[config.mk]
export PLATFORM = asap7
export DESIGN_NAME = keypad_scan_flat
export DESIGN_NICKNAME = d
export VERILOG_FILES = /design/src/rtl/keypad_pkg.sv /design/src/rtl/keypad_scan_if.sv /design/src/rtl/scan_tick.sv /design/src/rtl/keypad_scan.sv /design/src/flat_wrapper.sv
export SDC_FILE = /design/constraint.sdc
export NUM_CORES = 1
export LEC_CHECK = 0
export ABC_AREA = 1
export BUFFER_PORTS_ARGS = -buffer_cell BUFx2_ASAP7_75t_R
export CORE_ASPECT_RATIO = 2
export CORE_MARGIN = 1.2
export CORE_UTILIZATION = 39
export CORNER = WC
export DETAILED_ROUTE_END_ITERATION = 7
export GPL_TIMING_DRIVEN = 0
export HOLD_SLACK_MARGIN = 5.0
export PLACE_DENSITY = 0.66
export SLEW_MARGIN = 0
export SYNTH_ARGS = -nofsm -noshare
export SYNTH_HDL_FRONTEND = slang
export SYNTH_SLANG_ARGS = --single-unit
export TNS_END_PERCENT = 5
[constraint.sdc]
# times in ps, capacitances in fF
create_clock -name clk -period 350 [get_ports clk]
set_input_delay 52.5 -clock clk [delete_from_list [all_inputs] [get_ports clk]]
set_output_delay 52.5 -clock clk [all_outputs]
set_load 1 [all_outputs]
[src/rtl/keypad_pkg.sv]
// Shared types and constants for the matrix keypad scanner.
// Key codes are row_idx*4 + col_idx; the board legend is printed in that same order.
package keypad_pkg;

    typedef enum logic [1:0] {
        SCAN,
        DEBOUNCE,
        HELD,
        RELEASE
    } state_t;

    localparam logic [3:0] COL_RESET = 4'b1110;

    localparam logic [3:0] KEY_0 = 4'h0;
    localparam logic [3:0] KEY_1 = 4'h1;
    localparam logic [3:0] KEY_2 = 4'h2;
    localparam logic [3:0] KEY_3 = 4'h3;
    localparam logic [3:0] KEY_4 = 4'h4;
    localparam logic [3:0] KEY_5 = 4'h5;
    localparam logic [3:0] KEY_6 = 4'h6;
    localparam logic [3:0] KEY_7 = 4'h7;
    localparam logic [3:0] KEY_8 = 4'h8;
    localparam logic [3:0] KEY_9 = 4'h9;
    localparam logic [3:0] KEY_A = 4'hA;
    localparam logic [3:0] KEY_B = 4'hB;
    localparam logic [3:0] KEY_C = 4'hC;
    localparam logic [3:0] KEY_D = 4'hD;
    localparam logic [3:0] KEY_E = 4'hE;
    localparam logic [3:0] KEY_F = 4'hF;

    localparam logic [3:0] KEY_MAP [16] = '{
        KEY_0, KEY_1, KEY_2, KEY_3, KEY_4, KEY_5, KEY_6, KEY_7,
        KEY_8, KEY_9, KEY_A, KEY_B, KEY_C, KEY_D, KEY_E, KEY_F
    };

    // Lowest-index active-low row wins when several rows are pulled down.
    function automatic logic [1:0] lowest_low(input logic [3:0] rows);
        casez (rows)
            4'b???0: lowest_low = 2'd0;
            4'b??01: lowest_low = 2'd1;
            4'b?011: lowest_low = 2'd2;
            default: lowest_low = 2'd3;
        endcase
    endfunction

    function automatic logic [1:0] col_index(input logic [3:0] cols);
        case (cols)
            4'b1101: col_index = 2'd1;
            4'b1011: col_index = 2'd2;
            4'b0111: col_index = 2'd3;
            default: col_index = 2'd0;
        endcase
    endfunction

    function automatic logic [3:0] key_code(input logic [1:0] r, input logic [1:0] c);
        key_code = KEY_MAP[{r, c}];
    endfunction

endpackage

[src/rtl/keypad_scan_if.sv]
// Keypad pin and key-event bundle; master is the scanner, slave is the board/consumer side.
interface keypad_scan_if;

    logic [3:0] row;
    logic [3:0] col;
    logic [3:0] key;
    logic       key_valid;
    logic       key_held;

    modport master (
        input  row,
        output col,
        output key,
        output key_valid,
        output key_held
    );

    modport slave (
        output row,
        input  col,
        input  key,
        input  key_valid,
        input  key_held
    );

endinterface

[src/rtl/scan_tick.sv]
// Free-running prescaler: one-clock tick every CLK_DIV clocks (count wraps at CLK_DIV-1).
module scan_tick #(
    parameter int unsigned CLK_DIV = 50000
) (
    input  logic clk,
    input  logic rst,
    output logic tick
);

    localparam int unsigned W = (CLK_DIV > 1) ? $clog2(CLK_DIV) : 1;
    localparam logic [W-1:0] LAST = W'(CLK_DIV - 1);

    logic [W-1:0] count;

    always_ff @(posedge clk or posedge rst) begin
        if (rst) begin
            count <= '0;
        end else if (count == LAST) begin
            count <= '0;
        end else begin
            count <= count + 1'b1;
        end
    end

    always_comb tick = (count == LAST);

endmodule

[src/rtl/keypad_scan.sv]
// 4x4 matrix keypad scanner: column drive, row sync, press/release debounce, key strobe.
// Optional auto-repeat while held is compiled in with `define KEYPAD_REPEAT_EN.
module keypad_scan
    import keypad_pkg::*;
#(
    parameter int unsigned CLK_DIV        = 50000,
    parameter int unsigned DEBOUNCE_TICKS = 20,
    parameter int unsigned REPEAT_DELAY   = 500,
    parameter int unsigned REPEAT_RATE    = 100
) (
    input  logic           clk,
    input  logic           rst,
    keypad_scan_if.master  bus
);

    // An illegal configuration falls back to the fastest divider so it is obvious on the pins.
    localparam bit CFG_OK = (CLK_DIV >= 2) && (DEBOUNCE_TICKS >= 1) &&
                            (REPEAT_DELAY >= 1) && (REPEAT_RATE >= 1);
    localparam int unsigned DIV = CFG_OK ? CLK_DIV : 2;

    localparam int unsigned CNT_W = (DEBOUNCE_TICKS > 1) ? $clog2(DEBOUNCE_TICKS) : 1;
    localparam logic [CNT_W-1:0] DB_LAST = CNT_W'(DEBOUNCE_TICKS - 1);

    logic             tick;
    logic [3:0]       row_m, row_s;
    state_t           state, state_n;
    logic [3:0]       col, col_n;
    logic [1:0]       col_idx, col_idx_n;
    logic [1:0]       row_idx, row_idx_n;
    logic [CNT_W-1:0] cnt, cnt_n;
    logic [3:0]       key, key_n;
    logic             key_valid, valid_n;
    logic             key_held, held_n;
    logic             latched_low;
    logic             any_low;

    scan_tick #(.CLK_DIV(DIV)) u_tick (
        .clk  (clk),
        .rst  (rst),
        .tick (tick)
    );

    always_ff @(posedge clk or posedge rst) begin
        if (rst) begin
            row_m <= '1;
            row_s <= '1;
        end else begin
            row_m <= bus.row;
            row_s <= row_m;
        end
    end

    always_comb begin
        latched_low = ~row_s[row_idx];
        any_low     = (row_s != 4'hF);
    end

`ifdef KEYPAD_REPEAT_EN
    localparam int unsigned RPT_MAX = (REPEAT_DELAY > REPEAT_RATE) ? REPEAT_DELAY : REPEAT_RATE;
    localparam int unsigned RPT_W   = $clog2(RPT_MAX + 1);

    logic [RPT_W-1:0] rpt, rpt_n;

    // Down-counter to the next repeat: loaded with the delay on acceptance (or on a
    // release bounce back into HELD), then with the rate after every repeat pulse.
    always_comb begin
        rpt_n = rpt;
        if (tick) begin
            if (state == DEBOUNCE && latched_low && cnt == DB_LAST) begin
                rpt_n = RPT_W'(REPEAT_DELAY);
            end else if (state == HELD) begin
                if (!latched_low) begin
                    rpt_n = '0;
                end else if (rpt == RPT_W'(1)) begin
                    rpt_n = RPT_W'(REPEAT_RATE);
                end else if (rpt != '0) begin
                    rpt_n = rpt - 1'b1;
                end
            end else if (state == RELEASE && latched_low) begin
                rpt_n = RPT_W'(REPEAT_DELAY);
            end
        end
    end

    always_ff @(posedge clk or posedge rst) begin
        if (rst) begin
            rpt <= '0;
        end else begin
            rpt <= rpt_n;
        end
    end
`endif

    always_ff @(posedge clk or posedge rst) begin
        if (rst) begin
            state <= SCAN;
        end else begin
            state <= state_n;
        end
    end

    always_comb begin
        state_n = state;
        if (tick) begin
            case (state)
                SCAN:     if (any_low) state_n = DEBOUNCE;
                DEBOUNCE: begin
                    if (!latched_low)        state_n = SCAN;
                    else if (cnt == DB_LAST) state_n = HELD;
                end
                HELD:     if (!latched_low) state_n = RELEASE;
                RELEASE: begin
                    if (latched_low)         state_n = HELD;
                    else if (cnt == DB_LAST) state_n = SCAN;
                end
            endcase
        end
    end

    always_comb begin
        col_n     = col;
        col_idx_n = col_idx;
        row_idx_n = row_idx;
        cnt_n     = cnt;
        key_n     = key;
        valid_n   = 1'b0;
        held_n    = key_held;
        if (tick) begin
            case (state)
                SCAN: begin
                    if (!any_low) begin
                        col_n = {col[2:0], col[3]};
                    end else begin
                        row_idx_n = lowest_low(row_s);
                        col_idx_n = col_index(col);
                        cnt_n     = '0;
                    end
                end
                DEBOUNCE: begin
                    if (latched_low) begin
                        if (cnt == DB_LAST) begin
                            key_n   = key_code(row_idx, col_idx);
                            valid_n = 1'b1;
                            held_n  = 1'b1;
                        end else begin
                            cnt_n = cnt + 1'b1;
                        end
                    end
                end
                HELD: begin
                    if (!latched_low) begin
                        cnt_n = '0;
                    end
`ifdef KEYPAD_REPEAT_EN
                    else begin
                        valid_n = (rpt == RPT_W'(1));
                    end
`endif
                end
                RELEASE: begin
                    if (!latched_low) begin
                        if (cnt == DB_LAST) begin
                            held_n = 1'b0;
                        end else begin
                            cnt_n = cnt + 1'b1;
                        end
                    end
                end
            endcase
        end
    end

    always_ff @(posedge clk or posedge rst) begin
        if (rst) begin
            col       <= COL_RESET;
            col_idx   <= '0;
            row_idx   <= '0;
            cnt       <= '0;
            key       <= '0;
            key_valid <= 1'b0;
            key_held  <= 1'b0;
        end else begin
            col       <= col_n;
            col_idx   <= col_idx_n;
            row_idx   <= row_idx_n;
            cnt       <= cnt_n;
            key       <= key_n;
            key_valid <= valid_n;
            key_held  <= held_n;
        end
    end

    always_comb begin
        bus.col       = col;
        bus.key       = key;
        bus.key_valid = key_valid;
        bus.key_held  = key_held;
    end

endmodule
[src/flat_wrapper.sv]
// flat-port wrapper written by rule: the top's interface ports become plain ports
module keypad_scan_flat import keypad_pkg::*;
#(
    parameter int unsigned CLK_DIV        = 50000,
    parameter int unsigned DEBOUNCE_TICKS = 20,
    parameter int unsigned REPEAT_DELAY   = 500,
    parameter int unsigned REPEAT_RATE    = 100
)
  (clk, rst, bus_row, bus_col, bus_key, bus_key_valid, bus_key_held);
  keypad_scan_if bus_i ();
  input  logic clk;
  input  logic rst;
  input wire logic [$bits(bus_i.row)-1:0] bus_row;
  output wire logic [$bits(bus_i.col)-1:0] bus_col;
  output wire logic [$bits(bus_i.key)-1:0] bus_key;
  output wire logic [$bits(bus_i.key_valid)-1:0] bus_key_valid;
  output wire logic [$bits(bus_i.key_held)-1:0] bus_key_held;
  assign bus_i.row = bus_row;
  assign bus_col = bus_i.col;
  assign bus_key = bus_i.key;
  assign bus_key_valid = bus_i.key_valid;
  assign bus_key_held = bus_i.key_held;
  keypad_scan #(.CLK_DIV(CLK_DIV), .DEBOUNCE_TICKS(DEBOUNCE_TICKS), .REPEAT_DELAY(REPEAT_DELAY), .REPEAT_RATE(REPEAT_RATE)) u_core (.clk(clk), .rst(rst), .bus(bus_i));
endmodule
-- Word-level counts from Yosys, hierarchy flattened
Memories as Yosys holds them, arrays and structs flattened. A register that Yosys moved wholly into a read port is not among the register bits.
Cells that the tools add are included.
- flip-flop bits (word level): 41
- memory bits (read-only): 64
- bits of input ports: 6
- output and inout bits: 10
- word-level logic and storage cells: 72
- memories: 1
- memory list (name ; depth ; width ; read ports ; clocked after memory_dff ; wr ports ; RTL line ; source):
    (no name shown) ; 16 ; 4 ; 1 ; 1 ; 0 ; keypad_pkg.sv:56 ; key_code = KEY_MAP[{r, c}];
- add/subtract/negate cells: 2
- order comparisons: 1
- equal/unequal tests: 19
- muxes and demuxes: 27
- bitwise logic cells: 4
- reduce and logical (&&, ||, !) cells: 8
- operators by type and width (cell ; count):
    $mux W5 ; 5
    $pmux W5 S4 ; 1
    $add A16 B1 Y16 const B ; 1
    $eq A16 B16 Y1 const B ; 1
    $mux W16 ; 1
    $mux W2 ; 6
    $pmux W2 S3 ; 2
    $ne A2 B1 Y1 const B ; 5
    $reduce_and A5 Y1 ; 2
    $mux W1 ; 9
    $eq A4 B4 Y1 const B ; 2
    $pmux W2 S4 ; 1
    $reduce_and A3 Y1 ; 2
    $reduce_and A6 Y1 ; 1
    $add A5 B1 Y5 const B ; 1
    $eq A5 B5 Y1 const B ; 1
    $not A4 Y5 ; 1
    $eq A2 B1 Y1 const B ; 2
    $eq A2 B2 Y1 const B ; 2
    $eq A4 B3 Y1 const B ; 1
    $ne A4 B4 Y1 const B ; 1
    $reduce_and A4 Y1 ; 1
    $eq A3 B2 Y1 const B ; 1
    $lt A2 B3 Y1 const B ; 1
    8 further kinds ; 10

-- Depth between registers and ports, before layout
Gate-level depths: netlist of the first run.
- depth after elaboration: 5
- depth in mapped cells: 10
- depth with buffers taken out: 9

-- Hierarchy
From an unflattened synthesis of the first run, not the netlist that was laid out.
- cell total of the unflattened synthesis: 292
- area, all modules: 40.999 um^2
- modules (own cells, without submodules) (module ; instances ; cells each ; area each (um^2) ; sequential area each (um^2)):
    keypad_scan ; 1 ; 173 ; 24.188 ; 10.993
    scan_tick ; 1 ; 119 ; 16.811 ; 6.065

-- Least setup slack after synthesis of the first run
OpenSTA, ideal clock, no wires.
- path type: register to register
- start point: reg u_core.u_tick.count[12]
- end point: reg u_core.cnt[0]
- setup time: 36.6 ps
- data arrival time: 368.4 ps
- data required time: 313.4 ps
- path slack: -55.0 ps
- stages on the path, launching flop included: 9
- path buffers: 0
- clock period less this slack: 405.0 ps
- cells stage by stage: DFFASRHQNx1 -> AND2x2 -> NAND2x1 -> NOR3x1 -> NAND2x2 -> NOR2x1 -> NAND2x2 -> OAI21x1 -> NAND2x1
- longest elaborated chain between the ends: 2
- RTL lines (what ; RTL line ; source):
    from (decl) ; scan_tick.sv:13 ; logic [W-1:0] count;
    from (signal assigned) ; scan_tick.sv:21 ; count <= count + 1'b1;
    $eq A16 B16 Y1 ; scan_tick.sv:25 ; always_comb tick = (count == LAST);
    $reduce_and A5 Y1 (no source line) ; n/a ;
    to (signal assigned) ; keypad_scan.sv:186 ; cnt <= cnt_n;
    to (decl) ; keypad_scan.sv:30 ; logic [CNT_W-1:0] cnt, cnt_n;
Every way passes these cells.
A chain may end at the register's enable or synchronous reset.

-- Worst setup path after layout of the first run
- start point: reg u_core.row_idx[0]
- end point: reg u_core.cnt[1]
- longest elaborated chain between the ends: 4
- elaborated cells between the ends (all ways): 6
- those cells by class: eq/ne: 3; mux: 2; reduce/logical: 1
- RTL lines (what ; RTL line ; source):
    from (decl) ; keypad_scan.sv:29 ; logic [1:0] row_idx, row_idx_n;
    from (signal assigned) ; keypad_scan.sv:185 ; row_idx <= row_idx_n;
    $bmux W1 S2 (*) ; keypad_scan.sv:54 ; latched_low = ~row_s[row_idx];
    $mux W1 (implied by the code) (*) ; keypad_scan.sv:54 ;
    $ne A2 B1 Y1 (no source line) or $ne A2 B2 Y1 (tied branches) ; n/a ;
    $reduce_and A5 Y1 (no source line) (*) ; n/a ;
Mark *: on every way between the ends. The rest lies on a longest branch, timed or not. The select of a mux whose other input is x is not followed.

==> impl_metrics.json, run 1 <==
{
  "via_per_inst": 5.07,
  "async_reset_ff_frac": 1.00,
  "max-cap-violations": 0,
  "post-route-cell-area_um2": 48.9,
  "reg2reg_setup_slack_ps": -55,
  "timing.hold.ws_ps": 16.7,
  "rows": 51,
  "r2r_end": "u_core.cnt[1]",
  "yosysTopAreaCell": "DFFASRHQNx1",
  "cp_max_fo": 6,
  "slew_viol_final": 0,
  "ir_drop_mv": 1.96,
  "io_pins": 16,
  "place_ws_ps": -82.5,
  "relSlewSlack": 0.710,
  "synth_cells": 276,
  "drc": 0,
  "die_area_um2": 157,
  "max_slew.worst_pin.slew_ps": 92.9,
  "finalSetupTns_ps": -945,
  "first_global_vias": 2427,
  "wl_per_cell_um": 1.29,
  "path_cells": "BUFx12, INVx8, NOR2x2, OA21x2, NOR2x2, NAND2x2, NAND2x2, INVx5, NAND3x1, NAND2x1",
  "rr_startpoint": "u_core.row_idx[0]",
  "crit_arrival_ps": 484,
  "sequentialPowerShare": 0.464,
  "yosys_warnings": 1,
  "die_width_um": 9.48,
  "status": "finished, violations left",
  "rsz0062_at_grt": "true",
  "yosys-top-cells-area": "DFFASRHQNx1 (44%), NOR2x1 (8.5%), NAND3x1 (6.1%)",
  "diodes": 0,
  "yosys-top-cells-count": "INVx1 (48), DFFASRHQNx1 (45), NOR2x1 (38)",
  "netSwitchingFraction": 0.315,
  "fin_skew_ps": 5.12,
  "avgSynthCellArea_um2": 0.142,
  "numCtsBuffers": 5,
  "initial_core_util": 0.405,
  "fin_util": 0.505,
  "failed_checks": "negative setup slack",
  "power_density_nw_per_um2": 3250,
  "yosysTopAreaCellShare": 0.436,
  "clk_latency_ps": 83,
  "p_leak_nw": 536,
  "drt-initial-drc-count": 48,
  "drtPass1Iterations": 4,
  "synth_seq_cells": 45,
  "yosysSeqAreaShare": 0.436,
  "p_switching_uw": 50.0,
  "path_class": "reg -> reg",
  "hold_class": "in -> reg",
  "hold_depth": 3,
  "placed_area_um2": 45.7,
  "critPathLaunchType": "flip-flop",
  "tritoncts": "built",
  "final_nets": 376,
  "required_ps": 429,
  "syn2layout_area_growth_pct": 24.9,
  "yosysMostFrequentCell": "INVx1",
  "port_buffers": 15,
  "path_buf_inv": 3,
  "dr_total_vias": 2399,
  "clkTransAtPathRegs_ps": 41,
  "grt_pass1_wl_um": 1100,
  "totalWireLength_um": 610,
  "fin_ws_ps": -55.1,
  "cts_root_buf": "BUFx4",
  "fin_crit_ps": 405,
  "drtAntennaViolNets": 0,
  "fin_cells": 473,
  "coreArea_um2": 96.7,
  "cts.sinks": 45,
  "combinationalPowerShare": 0.084,
  "reg2reg_depth": 10,
  "dp.cells": 439,
  "synth_flop_cell": "DFFASRHQNx1",
  "clkPwrFrac": 0.452,
  "overflow": 0,
  "slowest_stage": "DFFASRHQNx1",
  "post_synth_instance_area_um2": 39.1,
  "cp_top_family": "simple AND/OR/NAND/NOR gates",
  "maxClockFrequency_mhz": 2470,
  "finalCritPeriodShare": 1.16,
  "setup_viol": 26,
  "synth_cell_types": 33,
  "dieHeight_um": 16.6,
  "ctsLongestPathBuffers": 2,
  "htreeDepth": 2,
  "grt_max_degree": 21,
  "drive_gt1_frac": 0.299,
  "crit_path_end_kind": "flip-flop",
  "dp_hpwl_um": 485,
  "routabilityCongestion": 0.528,
  "power.total_uw": 159,
  "cpPeakStageDelay_ps": 99,
  "fill_cells": 520,
  "hold_start": "bus_row[3]",
  "grt_usage": 0.0535,
  "power.internal_uw": 108,
  "finalHoldViolCount": 0,
  "holdPathEnd": "u_core.row_m[3]"
}
==> state kept, by name (all words and copies together) (netlist names) <==
| register | flops |
|---|---|
| u_core.bus.key_valid | 1 |
| u_core.row_s | 4 |
| u_core.bus.key | 4 |
| u_core.cnt | 5 |
| u_core.state | 2 |
| u_core.row_m | 4 |
| u_core.bus.col | 4 |
| u_core.bus.key_held | 1 |
| u_core.row_idx | 2 |
| u_core.col_idx | 2 |
| u_core.u_tick.count | 16 |
==> metal layers <==
metal | GRT usage | wire length (µm)
M6 | 0 | 0
M2 | 0.0910 | 184
M7 | 0 | 0
M4 | 0.0105 | 21
M3 | 0.132 | 384
M5 | 0.0209 | 19
==> what timing repair did <==
item	CTS	global route
resized for setup	8	2
setup buffers	12	4
hold buffers	10	0
pin swaps	10	13
hold endpoints to repair	11	0
endpoints found under the setup margin	29	28
==> cell families (layout without fill, tap and decap cells) <==
logic type / Yosys count / after routing / synth area share
buffers and inverters: 57 / 108 / 0.0797
DFF: 45 / 45 / 0.436
and+or+nand+nor: 116 / 116 / 0.316
AOI/OAI and AO/OA: 48 / 48 / 0.131
other: 1 / 45 / 0.00112
xor gates and xnor gates: 9 / 9 / 0.0369
==> worst register-to-register path: cells and delay by family, from the launching register on <==
family                 cells  stage delay [ps]
AOI/OAI and AO/OA          1               51
and+or+nand+nor            6              156
buffers and inverters      3               94
DFF                        1               99
==> power groups by stage <==
stage	Sequential (mW)	Combinational (mW)	Clock, mW
finish	0.0736	0.0133	0.0718
CTS	0.0736	0.0133	0.0745
detailed placement	0.0759	0.0117	0
global route	0.0736	0.0143	0.0782
floorplan	0.0759	0.00855	0
global placement	0.0759	0.0101	0
==> cell type report <==
type / count / area (µm²) / area share
buffer: 5 / 0.612 / 0.0125
clock buffer: 6 / 0.685 / 0.0140
clock inverter: 2 / 0.219 / 0.00448
inverter: 52 / 2.55 / 0.0522
multi-input combinational: 173 / 19.2 / 0.393
sequential: 45 / 17.1 / 0.349
tap: 102 / 2.97 / 0.0609
tie: 45 / 1.97 / 0.0403
timing repair buffer: 43 / 3.59 / 0.0734
==> layout by cell type (no fill, tap or decap), types with 4 or more instances in the layout <==
master,Yosys,layout
AO21x1,14,14
INVx2,1,5
XOR2x2,9,9
AND2x2,10,9
NOR3x1,4,4
NOR2x1,38,35
DFFASRHQNx1,45,45
NAND2x2,5,6
INVx1,48,44
OA21x2,8,8
TIEHIx1,1,45
NOR2x2,7,10
OAI21x1,19,19
NAND2x1,22,21
NAND3x1,15,15
BUFx2,2,42
AND3x1,8,8
BUFx4,0,5
==> worst max path at each step <==
stage	startpoint	endpoint	slack, ps	cells after the start
floorplan	u_core.u_tick.count[12]	u_core.cnt[0]	-55	8
global placement	rst	u_core.bus.col[3]	-113	2
detailed placement	u_core.u_tick.count[12]	u_core.cnt[0]	-82	8
CTS	u_core.row_idx[0]	u_core.cnt[1]	-59	10
global route	u_core.row_idx[0]	u_core.cnt[0]	-72	10
finish	u_core.row_idx[0]	u_core.cnt[1]	-55	10
No activity file was read; power rests on OpenSTA's default activity.
==> inputs of run 2 (changes only) <==
Settings changed: CORE_UTILIZATION 39 to 50, PLACE_DENSITY 0.66 to 0.79.
==> impl_metrics.json, run 2 (synthesized netlist as in run 1, its figures left out) <==
{
  "cp_max_fo": 6,
  "max-cap-violations": 0,
  "path_buf_inv": 3,
  "p_leak_nw": 546,
  "failed_checks": "negative setup slack",
  "drc": 0,
  "setup_viol": 27,
  "status": "finished, violations left",
  "clk_latency_ps": 84,
  "cp_top_family": "simple AND/OR/NAND/NOR gates",
  "r2r_end": "u_core.cnt[1]",
  "drtPass1Iterations": 3,
  "reg.largest.list": "u_core.u_tick.count (16), u_core.cnt (5)",
  "combinationalPowerShare": 0.083,
  "ir_drop_mv": 1.47,
  "hold_class": "in -> async",
  "via_per_inst": 5.35,
  "wl_per_cell_um": 1.32,
  "routed.top_layer": "M5",
  "coreArea_um2": 75.5,
  "rsz0062_at_grt": "true",
  "netSwitchingFraction": 0.312,
  "post-route-cell-area_um2": 48.9,
  "place_ws_ps": -82.6,
  "ctsLongestPathBuffers": 2,
  "initial_core_util": 0.519,
  "drtAntennaViolNets": 0,
  "port_buffers": 15,
  "clkPwrFrac": 0.449,
  "routabilityCongestion": 0.531,
  "critPathLaunchType": "flip-flop",
  "fin_skew_ps": 5.81,
  "grt_usage": 0.0626,
  "reg2reg_setup_slack_ps": -55,
  "route.m3.wl_um": 376,
  "fin_util": 0.649,
  "grt_max_degree": 17,
  "power.internal_uw": 108,
  "diodes": 0,
  "placed_area_um2": 45.2,
  "htreeDepth": 2,
  "first_global_vias": 2488,
  "power_density_nw_per_um2": 3210,
  "path_cells": "BUFx12, INVx8, AO21x2, NOR2x2, NOR2x2, NAND2x2, NAND2x2, INVx5, NAND3x1, NAND2x1",
  "wl_m4_um": 25,
  "timing.hold.ws_ps": 11.4,
  "crit_start": "u_core.row_idx[0]",
  "p_switching_uw": 49.1,
  "finalHoldViolCount": 0,
  "required_ps": 406,
  "numCtsBuffers": 5,
  "rows": 45,
  "cpPeakStageDelay_ps": 94,
  "fill_cells": 419,
  "dr_total_vias": 2472,
  "drt-initial-drc-count": 9,
  "largest_reg_flops": 16,
  "final_cell_mix": "DFFASRHQNx1 (45), TIEHIx1 (45), INVx1 (41), BUFx2 (41), NOR2x1 (34)",
  "sequentialPowerShare": 0.468,
  "crit_path_end_kind": "flip-flop",
  "tritoncts": "built",
  "dp_hpwl_um": 472,
  "top_register": "u_core.u_tick.count",
  "critPathCapture": "u_core.cnt[1]",
  "cts.sinks": 45,
  "crit_arrival_ps": 461,
  "overflow": 0,
  "reg2reg_depth": 10,
  "finalSetupTns_ps": -1154,
  "relSlewSlack": 0.637,
  "path_class": "reg -> reg",
  "die_area_um2": 129,
  "dieHeight_um": 14.9,
  "io_pins": 16,
  "maxClockFrequency_mhz": 2470,
  "final_nets": 377,
  "finalCritPeriodShare": 1.16,
  "syn2layout_area_growth_pct": 25.0,
  "max_slew.worst_pin.slew_ps": 116,
  "slew_viol_final": 0,
  "rr_startpoint": "u_core.row_idx[0]",
  "cts_root_buf": "BUFx4",
  "fin_crit_ps": 405,
  "totalWireLength_um": 608,
  "slowest_stage": "DFFASRHQNx1",
  "grt_pass1_wl_um": 1060,
  "die_width_um": 8.66,
  "critical_path_depth": 10,
  "fin_ws_ps": -55.2,
  "clkTransAtPathRegs_ps": 41,
  "wl_m2_um": 184,
  "drive_gt1_frac": 0.315
}
[run 2: cell count changes in the layout (fill, tap and decap cells not counted), sizes merged]
cell / delta
INV: -1
BUF: +1
CKINVDC: +1
[run 2: worst reg2reg max path, stage by stage (launching register included)]
cell and delay [ps]:
DFFASRHQNx1 94, BUFx12 44, INVx8 13, AO21x2 40, NOR2x2 27, NOR2x2 32, NAND2x2 27, NAND2x2 33
INVx5 28, NAND3x1 20, NAND2x1 20
[run 2: per-stage QoR]
| step | std cells | total power, mW |
|---|---|---|
| 2_1_floorplan | 320 | 0.0844 |
| 3_3_place_gp | 425 | 0.0859 |
| 3_5_place_dp | 427 | 0.0873 |
| 4_1_cts | 459 | 0.160 |
| 5_1_grt | 462 | 0.164 |
| 6_report | 462 | 0.157 |
[run 2: power by group through the flow]
stage               logic, mW  clock network [mW]  registers (mW)
floorplan             0.00855                   0          0.0759
global placement       0.0100                   0          0.0759
detailed placement     0.0114                   0          0.0759
CTS                    0.0129              0.0731          0.0736
global route           0.0140              0.0765          0.0736
finish                 0.0130              0.0706          0.0736
[run 2: final cells by class]
type                    instances  area, µm²  share of cell area
clock inverters                 2      0.408             0.00834
clock buffers                   6      0.685              0.0140
well taps                      90       2.62              0.0536
plain buffers                   5      0.612              0.0125
tie cells                      45       1.97              0.0402
repair buffers                 44       3.66              0.0748
multi-input cells             173       19.3               0.395
inverters                      52       2.60              0.0530
flip-flops and latches         45       17.1               0.349
[run 2: worst min path at each step]
stage,to,start,cells after the start
2_1_floorplan,u_core.row_m[0],bus_row[0],0
3_3_place_gp,u_core.row_m[3],bus_row[3],1
3_5_place_dp,u_core.row_m[1],bus_row[1],1
4_1_cts,u_core.bus.col[0],rst,3
5_1_grt,u_core.bus.col[0],rst,3
6_report,u_core.bus.col[0],rst,3
[run 2: layer usage]
layer	track usage	vias to the layer above
M5	0.0263	0
M7	0	-
M1	-	1002
M3	0.157	73
M2	0.102	1376
M4	0.0125	21
M6	0	0
[run 2: timing repair]
action,4_1_cts,5_1_grt
setup buffers,15,3
hold buffers,9,0
endpoints found under the setup margin,29,29
pin swaps,10,11
resized for setup,10,6
hold endpoints to repair,18,0
cloned,0,0
==> inputs of run 3 (changes only) <==
Settings changed: CAP_MARGIN set to 15, PLACE_DENSITY 0.79 to 0.76.
Clock period 350 ps to 439 ps, I/O delays scaled along.
==> impl_metrics.json, run 3 (synthesized netlist as in run 1, its figures left out) <==
{
  "status": "complete, no violations",
  "timing.hold.ws_ps": 24.8,
  "die_width_um": 8.66,
  "slowest_stage": "DFFASRHQNx1",
  "fill_cells": 411,
  "reg.largest.list": "u_core.u_tick.count (16), u_core.cnt (5)",
  "cp_max_fo": 7,
  "crit_path_end_kind": "flip-flop",
  "critPathLaunchType": "flip-flop",
  "cts.sinks": 45,
  "finalHoldViolCount": 0,
  "final_cell_mix": "INVx1 (47), DFFASRHQNx1 (45), TIEHIx1 (45)",
  "rr_startpoint": "u_core.u_tick.count[8]",
  "hold_class": "in -> async",
  "path_cells": "NOR2x2, NAND2x1, NOR3x1, NAND2x2, INVx3, NAND2x1, OR2x2, OAI21x1",
  "regArea_um2": 17.1,
  "wl_per_cell_um": 1.30,
  "drtAntennaViolNets": 0,
  "routed.top_layer": "M5",
  "totalWireLength_um": 583,
  "clk_latency_ps": 85,
  "die_area_um2": 129,
  "path_class": "reg -> reg",
  "setup_viol": 0,
  "max-cap-violations": 0,
  "required_ps": 495,
  "numCtsBuffers": 5,
  "final_nets": 364,
  "wl_m4_um": 24,
  "maxClockFrequency_mhz": 2340,
  "grt_pass1_wl_um": 1030,
  "dp_hpwl_um": 475,
  "cpPeakStageDelay_ps": 120,
  "drtPass1Iterations": 2,
  "max_slew.worst_pin.slew_ps": 125,
  "route.m3.wl_um": 361,
  "rsz0062_at_grt": "true",
  "power.total_uw": 123,
  "initial_core_util": 0.519,
  "first_global_vias": 2400,
  "fin_util": 0.627,
  "diodes": 0,
  "ctsLongestPathBuffers": 2,
  "drt-initial-drc-count": 12,
  "via_per_inst": 5.31,
  "tritoncts": "built",
  "dr_total_vias": 2385,
  "overflow": 0,
  "wl_m2_um": 173,
  "relSlewSlack": 0.609,
  "cts_root_buf": "BUFx4",
  "fin_skew_ps": 6.26,
  "routabilityCongestion": 0.528,
  "syn2layout_area_growth_pct": 20.9,
  "top_register": "u_core.u_tick.count",
  "power_density_nw_per_um2": 2600,
  "port_buffers": 15,
  "r2r_end": "u_core.bus.key_held",
  "multi_input_area_um2": 19.0,
  "crit_arrival_ps": 483,
  "dieHeight_um": 14.9,
  "crit_top_cell": "NAND2x1",
  "htreeDepth": 2,
  "reg2reg_depth": 8,
  "clkTransAtPathRegs_ps": 41,
  "largest_reg_flops": 16,
  "grt_usage": 0.0610,
  "io_pins": 16,
  "finalCritPeriodShare": 0.973,
  "drc": 0,
  "fin_crit_ps": 427,
  "final_common_cell": "INVx1",
  "reg2reg_setup_slack_ps": 12,
  "p_leak_nw": 503,
  "slew_viol_final": 0,
  "ir_drop_mv": 1.16,
  "coreArea_um2": 75.5,
  "rows": 45,
  "grt_max_degree": 21,
  "drive_gt1_frac": 0.259
}
[run 3: repair_timing]
item,CTS,global route
cloned,0,0
hold buffers,9,0
hold endpoints to repair,8,0
setup buffers,2,3
pin swaps,0,0
endpoints found under the setup margin,2,8
resized for setup,0,1
[run 3: critical path: cells and delay by family (launching register included)]
kind,cells,cell delay [ps]
buf+inv,1,40
compound gates,1,18
simple gates,6,219
flops,1,120
[run 3: how the worst max path moves through the flow]
stage	cells past startpoint	from	endpoint	slack (ps)
after floorplan	8	u_core.u_tick.count[12]	u_core.cnt[0]	34
after global placement	2	rst	u_core.row_m[3]	-29
after detailed placement	9	u_core.u_tick.count[12]	u_core.state[0]	3
after CTS	8	u_core.u_tick.count[8]	u_core.bus.key_held	1
after global routing	8	u_core.u_tick.count[11]	u_core.cnt[3]	-2
final	8	u_core.u_tick.count[8]	u_core.bus.key_held	12
[run 3: power by group]
group | leakage [nW] | internal [mW] | total (mW) | switching, mW
sequential | 90.3 | 0.0580 | 0.0586 | 0.000576
combinational | 399 | 0.00309 | 0.0102 | 0.00670
clock | 13.4 | 0.0200 | 0.0540 | 0.0340
[run 3: through the flow]
stage / TNS (ps) / setup slack [ps] / area, µm² / std cells
global route: -4.27 / -1.96 / 47.3 / 449
floorplan: 0 / 34.0 / 41.1 / 320
CTS: 0 / 1.30 / 47.0 / 446
detailed placement: 0 / 3.37 / 45.2 / 427
finish: 0 / 11.8 / 47.3 / 449
global placement: -308 / -28.6 / 44.8 / 425
[run 3: area by class of cell]
type | instances | share of cell area
Buffer | 5 | 0.0136
Clock buffer | 5 | 0.0108
Clock inverter | 3 | 0.0111
Inverter | 52 | 0.0527
Multi-Input combinational cell | 173 | 0.401
Sequential cell | 45 | 0.361
Tap cell | 90 | 0.0555
Tie cell | 45 | 0.0416
Timing Repair Buffer | 31 | 0.0533
[run 3: layer usage]
metal  track usage  vias to the layer above
M7               0                        -
M3           0.151                       69
M1               -                      976
M2          0.0978                     1321
M4          0.0160                       19
M5          0.0263                        0
M6               0                        0
